## src/rtl/count_monitor.sv

```systemverilog
// Monitors a free-running up-counter: acquires lock after LOCK_LEN consecutive
// +1 steps, then flags sequence breaks (err) and clean wraps (wrap) with tallies.
module count_monitor #(
  parameter int N        = 2,
  parameter int LOCK_LEN = 4,
  parameter int ERR_W    = 8
) (
  input  logic             clk,
  input  logic             rst,
  input  logic             en,
  input  logic [N-1:0]     cnt_in,
  output logic             locked,
  output logic             err,
  output logic             wrap,
  output logic [ERR_W-1:0] err_count,
  output logic [ERR_W-1:0] wrap_count
);

  typedef enum logic [1:0] {
    ST_EMPTY = 2'd0,
    ST_ACQ   = 2'd1,
    ST_LOCK  = 2'd2
  } state_t;

  state_t             state_q, state_d;
  logic [N-1:0]       prev_q, prev_d;
  logic [3:0]         run_q, run_d;
  logic               locked_q, locked_d;
  logic               err_q, err_d;
  logic               wrap_q, wrap_d;
  logic [ERR_W-1:0]   err_count_q, err_count_d;
  logic [ERR_W-1:0]   wrap_count_q, wrap_count_d;

  logic [N-1:0]       prev_inc;
  logic [3:0]         run_inc;
  logic               match;

  function automatic logic [ERR_W-1:0] sat_inc(input logic [ERR_W-1:0] v);
    return (v == {ERR_W{1'b1}}) ? v : v + ERR_W'(1);
  endfunction

  // Expected next value wraps naturally in N bits, so 2^N-1 -> 0 is a match.
  assign prev_inc = prev_q + N'(1);
  assign run_inc  = run_q + 4'd1;
  assign match    = (cnt_in == prev_inc);

  always_comb begin
    state_d      = state_q;
    prev_d       = prev_q;
    run_d        = run_q;
    err_d        = 1'b0;
    wrap_d       = 1'b0;
    err_count_d  = err_count_q;
    wrap_count_d = wrap_count_q;
    if (en) begin
      prev_d = cnt_in;
      unique case (state_q)
        ST_EMPTY: begin
          run_d   = 4'd0;
          state_d = ST_ACQ;
        end
        ST_ACQ: begin
          if (match) begin
            run_d = run_inc;
            if (run_inc == 4'(LOCK_LEN)) state_d = ST_LOCK;
          end else begin
            run_d = 4'd0;
          end
        end
        ST_LOCK: begin
          if (match) begin
            if (cnt_in == '0) begin
              wrap_d       = 1'b1;
              wrap_count_d = wrap_count_q + ERR_W'(1);
            end
          end else begin
            err_d       = 1'b1;
            err_count_d = sat_inc(err_count_q);
            run_d       = 4'd0;
            state_d     = ST_ACQ;
          end
        end
        default: state_d = ST_EMPTY;
      endcase
    end
    locked_d = (state_d == ST_LOCK);
  end

  always_ff @(posedge clk) begin
    if (rst) begin
      state_q      <= ST_EMPTY;
      prev_q       <= '0;
      run_q        <= 4'd0;
      locked_q     <= 1'b0;
      err_q        <= 1'b0;
      wrap_q       <= 1'b0;
      err_count_q  <= '0;
      wrap_count_q <= '0;
    end else begin
      state_q      <= state_d;
      prev_q       <= prev_d;
      run_q        <= run_d;
      locked_q     <= locked_d;
      err_q        <= err_d;
      wrap_q       <= wrap_d;
      err_count_q  <= err_count_d;
      wrap_count_q <= wrap_count_d;
    end
  end

  assign locked     = locked_q;
  assign err        = err_q;
  assign wrap       = wrap_q;
  assign err_count  = err_count_q;
  assign wrap_count = wrap_count_q;

endmodule

```

## config.mk

```make
export PLATFORM = ihp-sg13g2
export DESIGN_NAME = count_monitor
export DESIGN_NICKNAME = d
export VERILOG_FILES = /design/src/rtl/count_monitor.sv
export SDC_FILE = /design/constraint.sdc
export NUM_CORES = 1
export LEC_CHECK = 0
export ABC_AREA = 1
export CAP_MARGIN = 20
export CORE_ASPECT_RATIO = 0.9
export CORE_MARGIN = 24
export CORE_UTILIZATION = 61
export DETAILED_ROUTE_END_ITERATION = 6
export DONT_BUFFER_PORTS = 1
export PLACE_DENSITY = 0.8
export SYNTH_ARGS = -nofsm -noshare
export SYNTH_HDL_FRONTEND = slang
export SYNTH_SLANG_ARGS = --single-unit
```

## constraint.sdc

```tcl
create_clock -name clk -period 1.41 [get_ports clk]
set_clock_uncertainty 0.15 [all_clocks]
set_input_delay 0.0705 -clock clk [delete_from_list [all_inputs] [get_ports clk]]
set_output_delay 0.0705 -clock clk [all_outputs]
set_load 0.05 [all_outputs]
```

==> results.cfg, run 1 <==
[logic_synthesis]
synthTopCellsByArea = dfrbpq_1, a21oi_1, nand2_1
synth-seq-cells = 27
yosys_warnings = 1
synthCells = 169
synth.largest_area_cell = dfrbpq_1
synthesis.area_um2 = 2620
synth_top_area_share = 0.506
ys_seq_area_frac = 0.506
netlist-cell-type-count = 24
syn_avg_cell_area_um2 = 15.5

[timing]
finalSetupViolations = 0
post-route-period-util = 0.942
slew_violations = 0
worstMarginPinSlew_ns = 0.286
hold_viol = 0
drv_fanout = 0
min_period_ns = 1.33
slew_headroom = 0.886
fmax_ghz = 0.753
fin_worst_hold_slack_ns = 0.0868
tns_ns = 0
rsz0062_at_grt = no

[power_and_ir_drop]
pwr-share-clk = 0.164
p_int_w = 0.00114
cellPowerDensity_nw_per_um2 = 443
switching_share = 0.155
static-leakage-power_nw = 66.6
p_seq_frac = 0.778
comb_power_share = 0.058
vdd_drop_max_uv = 2930
switching_power_w = 0.000209

[clock_tree]
cts_buffers = 5
cts_tree = built
cts_buffer_depth = 2
post-cts-setup-buffer-count = 0
ctsHtreeMaxLevel = 2
clk_latency_ns = 0.20
cts-root-buf = buf_2
clkSlewWorstSetupHoldPaths_ns = 0.08
clock_sinks = 27

[run_status]
status = completed

[route]
vias = 1195
wirelength_um = 4440
ant_nets = 0
avgViaCountPerCell = 5.38
drcViolationCount = 0
drt_iter0_drc = 93
firstDrtPassIters = 4
avgRoutedWirePerCell_um = 20.0

[critical_path]
path_max_fanout = 6
crit_chain = dlygate4sd3_1 -> nand2b_1 -> nor2_2 -> nand2_2 -> nor3_2 -> nand2_2 -> nor2_2 -> nor2_1 -> nor2b_2
slowest_delay_ns = 0.44
path_delay_family = simple AND/OR/NAND/NOR gates
slowest_stage = dlygate4sd3_1
arrival_ns = 1.27
path_class = in2reg
crit_buf_inv = 1
reg2reg_slack_ns = 0.12
startpoint_type = primary input
cp.required_ns = 1.35
worstSetupEndpointType = register

[floorplanning]
dieWidth_um = 117
num_io_pins = 24
start_util = 0.672
die_area_um2 = 12900
num_rows = 15
coreArea_um2 = 3890
taps = 0
fp.dieH_um = 110

[placed_design]
dp_hpwl_um = 3470
gp_congestion = 0.491
dp.cells = 208
portBuffers = 0
post_dp_cell_area_um2 = 2890

[cells_and_area]
synthToLayoutAreaGrowth_pct = 16.1
n_antenna_cell = 0
fin_nets = 228
fillers = 168
stdcell_area_um2 = 3040
utilization = 0.780
drive_gt1_frac = 0.122
final_cells = 222

[global_route]
grt_max_degree = 23
antenna_found_initial = 0
grt.total_usage = 0.0503
grt_pass1_wl_um = 7340
grt_pass1_vias = 1176
grt_overflow_total = 0

[job]
drv_cap = 0

[worst_hold_path]
hp-class = in2reg
-- routing by layer --
layer	global-route usage	up-vias	routed length, µm
Metal1	-	653	-
Metal2	0.133	508	2490
Metal3	0.0747	30	1830
Metal4	0.000720	4	123
Metal5	0	-	5
-- power groups by stage --
stage | logic, W | registers (W) | clock network [W]
after floorplan | 0.0000520 | 0.00107 | 0
after global placement | 0.0000560 | 0.00107 | 0
after detailed placement | 0.0000590 | 0.00107 | 0
after CTS | 0.0000732 | 0.00105 | 0.000231
after global routing | 0.0000874 | 0.00104 | 0.000268
final | 0.0000781 | 0.00105 | 0.000221
-- kinds of logic after synthesis --
kind of cell / synth area share
buffers and inverters: 0.0569
other: 0.00277
AO/OA/AOI/OAI: 0.0943
XOR/XNOR: 0.0499
AND/OR/NAND/NOR: 0.291
flip-flops: 0.506
-- per-stage QoR --
step	power [W]	worst slack (ns)
2_1_floorplan	0.00112	0.0757
3_3_place_gp	0.00112	0.181
3_5_place_dp	0.00113	0.147
4_1_cts	0.00135	0.0975
5_1_grt	0.00140	0.0200
6_report	0.00135	0.0814
-- registers in the layout, indices dropped and copies added, names as in the netlist --
signal / flops
prev_q: 2
err: 1
err_count: 8
run_q: 4
wrap_count: 8
state_q: 2
wrap: 1
locked: 1
-- cells in the final DEF (no fill, tap or decap), types with 11 or more instances in the layout --
master    Yosys  final
tiehi         1     27
nand2_1      21     21
a21oi_1      18     18
nand3_1      11     11
buf_1         2     20
nor3_1       11     11
inv_1        18     19
dfrbpq_1     27     27
nor2_1       16     16
-- synthesized netlist by cell type --
cell	number
a21o_1	1
a21oi_1	18
a21oi_2	3
and3_1	1
buf_1	2
buf_4	1
dfrbpq_1	27
inv_1	18
inv_4	2
nand2_1	21
nand2_2	7
nand2b_1	4
nand3_1	11
nand4_1	1
nor2_1	16
nor2_2	4
nor2b_1	2
nor2b_2	1
nor3_1	11
nor3_2	5
o21ai_1	3
tiehi	1
xnor2_1	7
xor2_1	2
-- timing repair --
item | CTS | global route
hold buffers | 4 | 0
endpoints found under the setup margin | 0 | 0
endpoints found under the hold margin | 27 | 0
gates resized for setup | 0 | 0
-- final timing paths --
path                                      end         start  cells after the start
worst min-delay path                      err     cnt_in[1]                      5
worst max register to register   err_count[4]  err_count[2]                      7
worst max-delay path            wrap_count[4]            en                      9
worst min register to register       run_q[1]      run_q[1]                      2
-- cell type report --
class / count / area, µm² / area share
Clock buffer: 5 / 45.4 / 0.0149
Clock inverter: 1 / 5.44 / 0.00179
Inverter: 20 / 120 / 0.0394
Multi-Input combinational cell: 118 / 1140 / 0.375
Sequential cell: 27 / 1320 / 0.435
Tie cell: 27 / 196 / 0.0645
Timing Repair Buffer: 24 / 210 / 0.0693
-- worst min-delay path, stage by stage --
cell and delay [ns]:
xor2_1 0.06, nand2_1 0.05, nand2_2 0.08, nand2_2 0.10
nor2_1 0.05
Note: power is estimated with default switching activity, not from simulation.
==> run 2: changes to the inputs <==
- REMOVE_ABC_BUFFERS: default -> 1
==> results.cfg, run 2 (synthesis gave the netlist of run 1 again) <==
[floorplanning]
fp.dieH_um = 110
die_area_um2 = 12900
coreArea_um2 = 3890
dieWidth_um = 117
num_rows = 15
start_util = 0.672
taps = 0
num_io_pins = 24

[timing]
drv_fanout = 0
finalSetupViolations = 0
hold_viol = 0
fmax_ghz = 0.724
fin_worst_hold_slack_ns = 0.0852
rsz0062_at_grt = yes
slew_headroom = 0.887
tns_ns = 0
post-route-period-util = 0.979
slew_violations = 0
min_period_ns = 1.38
worstMarginPinSlew_ns = 0.284

[critical_path]
path_class = in2reg
r2r_end = wrap_count[5]
crit_chain = dlygate4sd3_1 -> xnor2_1 -> nor2_2 -> nand2_2 -> nor3_2 -> buf_2 -> a21oi_1 -> nor3_1
startpoint_type = primary input
slowest_delay_ns = 0.40
worstSetupEndpointType = register
cp.required_ns = 1.34
slowest_stage = dlygate4sd3_1
reg2reg_slack_ns = 0.05
crit_end = wrap_count[5]
path_max_fanout = 4
cp-startpoint = cnt_in[1]
ff2ff_path_depth = 7
arrival_ns = 1.31
reg2reg_from = state_q[1]

[clock_tree]
cts_buffers = 5
clk_latency_ns = 0.20
cts_buffer_depth = 2
cts_tree = built
cts-root-buf = buf_2
clock_sinks = 27
ctsHtreeMaxLevel = 2
clkSlewWorstSetupHoldPaths_ns = 0.07

[power_and_ir_drop]
static-leakage-power_nw = 67.7
cellPowerDensity_nw_per_um2 = 440
vdd_drop_max_uv = 4230

[placed_design]
gp_congestion = 0.490
portBuffers = 0
dp_hpwl_um = 3770

[global_route]
grt_pass1_vias = 1216
grt.total_usage = 0.0536
grt_max_degree = 23
grt_overflow_total = 0
grt_pass1_wl_um = 7770
antenna_found_initial = 0

[route]
drcViolationCount = 0
ant_nets = 0
wirelength_um = 4960
drt_iter0_drc = 130
avgRoutedWirePerCell_um = 22.0
vias = 1258
avgViaCountPerCell = 5.57
firstDrtPassIters = 4

[run_status]
status = completed

[cells_and_area]
final_cell_mix = dfrbpq_1, tiehi, nand2_1, buf_1, inv_1
drive_gt1_frac = 0.133
utilization = 0.791
fin_nets = 232
n_antenna_cell = 0
synthToLayoutAreaGrowth_pct = 17.6

[worst_hold_path]
hp-class = in2reg

[job]
drv_cap = 0
## run 2: worst max-delay path, delay by kind of cell
family                    cells  cell delay (ns)
AOI/OAI and AO/OA             1             0.06
xor gates and xnor gates      1             0.17
buffers and inverters         2             0.54
and+or+nand+nor               4             0.47
## run 2: metrics by stage
step / instances / cell area [µm²] / setup slack, ns / power (W)
floorplan: 192 / 2780 / -0.0805 / 0.00112
global placement: 207 / 2880 / 0.183 / 0.00112
detailed placement: 207 / 2880 / 0.110 / 0.00113
CTS: 217 / 3000 / 0.0678 / 0.00136
global route: 226 / 3080 / -0.0139 / 0.00140
finish: 226 / 3080 / 0.0290 / 0.00136
## run 2: how the worst min path moves through the flow
stage	start	endpoint	slack [ns]	depth (start not counted)
after floorplan	rst	err_count[2]	-0.03	1
after global placement	rst	err_count[2]	-0.02	1
after detailed placement	rst	err_count[2]	-0.02	1
after CTS	cnt_in[0]	run_q[2]	0.08	6
after global routing	cnt_in[0]	run_q[3]	0.09	6
final	cnt_in[0]	run_q[2]	0.09	6
## run 2: where the power goes
group,switching [W],internal (W),total [W]
clock,0.000154,0.0000737,0.000228
combinational,0.0000543,0.0000271,0.0000815
sequential,0.00000957,0.00104,0.00105
total,0.000218,0.00114,0.00136
## run 2: metal layers
metal	GRT usage	vias to the layer above	share of wire	routed length, µm
Metal1	-	663	-	-
Metal2	0.147	556	0.56	2780
Metal3	0.0750	39	0.40	2010
Metal4	0.00108	0	0.035	176
Metal5	0	-	0	0
## run 2: layout make-up
class,count,area [µm²]
flip-flops and latches,27,1320
tie cells,27,196
repair buffers,28,250
clock buffers,5,45.4
fillers,155,815
multi-input cells,118,1140
inverters,20,120
clock inverters,1,5.44
## run 2: timing repair
action                                 in CTS  in global routing
hold buffers                                4                  0
setup endpoints to repair                   0                  8
setup buffers                               0                  5
endpoints found under the hold margin      27                  0
resized for setup                           0                  1
==> run 3: changes to the inputs <==
- CORE_ASPECT_RATIO: 0.9 -> default
- CORE_UTILIZATION: 61 -> 63
- CTS_BUF_LIST: default -> sg13g2_buf_8
- PLACE_DENSITY: 0.8 -> 0.82
==> results.cfg, run 3 (synthesis gave the netlist of run 1 again) <==
[cells_and_area]
final_cell_mix = dfrbpq_1, tiehi, nand2_1
fin_nets = 230
synthToLayoutAreaGrowth_pct = 19.8
drive_gt1_frac = 0.125
final_cells = 224
n_antenna_cell = 0

[worst_hold_path]
hp-class = in2reg
hold_start = cnt_in[1]

[critical_path]
crit_chain = dlygate4sd3_1 -> nand2b_1 -> nor2_2 -> nand2_2 -> nor3_2 -> buf_2 -> nor2_1 -> nor3_1
startpoint_type = primary input
cp.required_ns = 1.27
slowest_stage = dlygate4sd3_1
cp-startpoint = cnt_in[1]
slowest_delay_ns = 0.37
path_delay_family = simple AND/OR/NAND/NOR gates
worstSetupEndpointType = register
reg2reg_from = prev_q[1]
crit_buf_inv = 2
path_max_fanout = 4
arrival_ns = 1.19
path_class = in2reg

[route]
wirelength_um = 4730
vias = 1243
dr.max_layer_used = Metal4
wl_metal3_um = 1900
dr_wl_metal4_um = 139
drcViolationCount = 0
ant_nets = 0
avgViaCountPerCell = 5.55
firstDrtPassIters = 4
metal2_length_um = 2700
drt_iter0_drc = 94
avgRoutedWirePerCell_um = 21.1

[timing]
post-route-period-util = 0.944
slew_headroom = 0.882
finalSetupViolations = 0
rsz0062_at_grt = no
hold_viol = 0
slew_violations = 0
fmax_ghz = 0.752
fin_worst_hold_slack_ns = 0.106
min_period_ns = 1.33
worstMarginPinSlew_ns = 0.297
drv_fanout = 0
fin_ws_ns = 0.0796

[floorplanning]
fp.dieH_um = 112
start_util = 0.673
coreArea_um2 = 3890
num_io_pins = 24
taps = 0
num_rows = 16
die_area_um2 = 12600
dieWidth_um = 112

[run_status]
status = completed

[placed_design]
portBuffers = 0
gp_congestion = 0.473
post-place-ws_ns = 0.129
dp_hpwl_um = 3600
dp.cells = 208

[power_and_ir_drop]
cellPowerDensity_nw_per_um2 = 503
static-leakage-power_nw = 64.8
vdd_drop_max_uv = 3600

[clock_tree]
cts_buffers = 5
clk_latency_ns = 0.14
clkSlewWorstSetupHoldPaths_ns = 0.03
ctsHtreeMaxLevel = 2
clock_sinks = 27
cts_buffer_depth = 2
cts-root-buf = buf_8
cts_tree = built

[global_route]
grt_pass1_vias = 1240
grt_overflow_total = 0
grt_pass1_wl_um = 7440
antenna_found_initial = 0
grt_max_degree = 22
grt.total_usage = 0.0536

[job]
drv_cap = 0
==> run 3: cell count changes in the layout (fill, tap and decap cells not counted) <==
cell | before | now
buf_1 | 21 | 20
buf_2 | 7 | 1
buf_8 | 0 | 5
dlygate4sd2_1 | 0 | 1
buf_4 | 1 | 0
==> run 3: layout make-up <==
cell class                      count  area (µm²)
Clock inverter                      1        5.44
Fill cell                         152         757
Multi-Input combinational cell    118        1140
Sequential cell                    27        1320
Clock buffer                        5         118
Inverter                           20         120
Tie cell                           27         196
Timing Repair Buffer               26         234
==> run 3: path summary, 6_finish.rpt <==
| check | end | slack (ns) | cells after the start |
|---|---|---|---|
| worst max-delay path | wrap_count[2] | 0.08 | 8 |
| worst min-delay path | wrap | 0.11 | 4 |
| worst max register to register | wrap_count[2] | 0.10 | 7 |
| worst min register to register | run_q[1] | 0.16 | 2 |
==> run 3: timing repair <==
item / 4_1_cts / 5_1_grt
endpoints found under the hold margin: 24 / 0
hold buffers: 5 / 0
setup buffers: 0 / 2
resized for setup: 0 / 1
setup endpoints to repair: 0 / 7
==> run 3: tightest hold or removal path, cell delays in order <==
cell and delay (ns):
xnor2_1 0.12, nor2_2 0.07, nand2_2 0.06, nor2_1 0.04
==> run 3: through the flow <==
step                utilization  total power [W]  area [µm²]  TNS, ns
detailed placement        0.743          0.00113        2890        0
global route              0.806          0.00162        3130        0
global placement          0.743          0.00112        2890        0
CTS                       0.796          0.00158        3100        0
finish                    0.806          0.00158        3130        0
floorplan                     -          0.00112        2780   -0.358
==> run 3: report_power, final <==
group          internal, W  switching, W
combinational    0.0000269     0.0000538
sequential         0.00105    0.00000973
clock             0.000264      0.000173
total              0.00134      0.000236
==> run 3: layer usage <==
metal | global-route usage | vias up
Metal5 | 0 | -
Metal4 | 0.00380 | 0
Metal3 | 0.0748 | 27
Metal2 | 0.145 | 558
Metal1 | - | 658
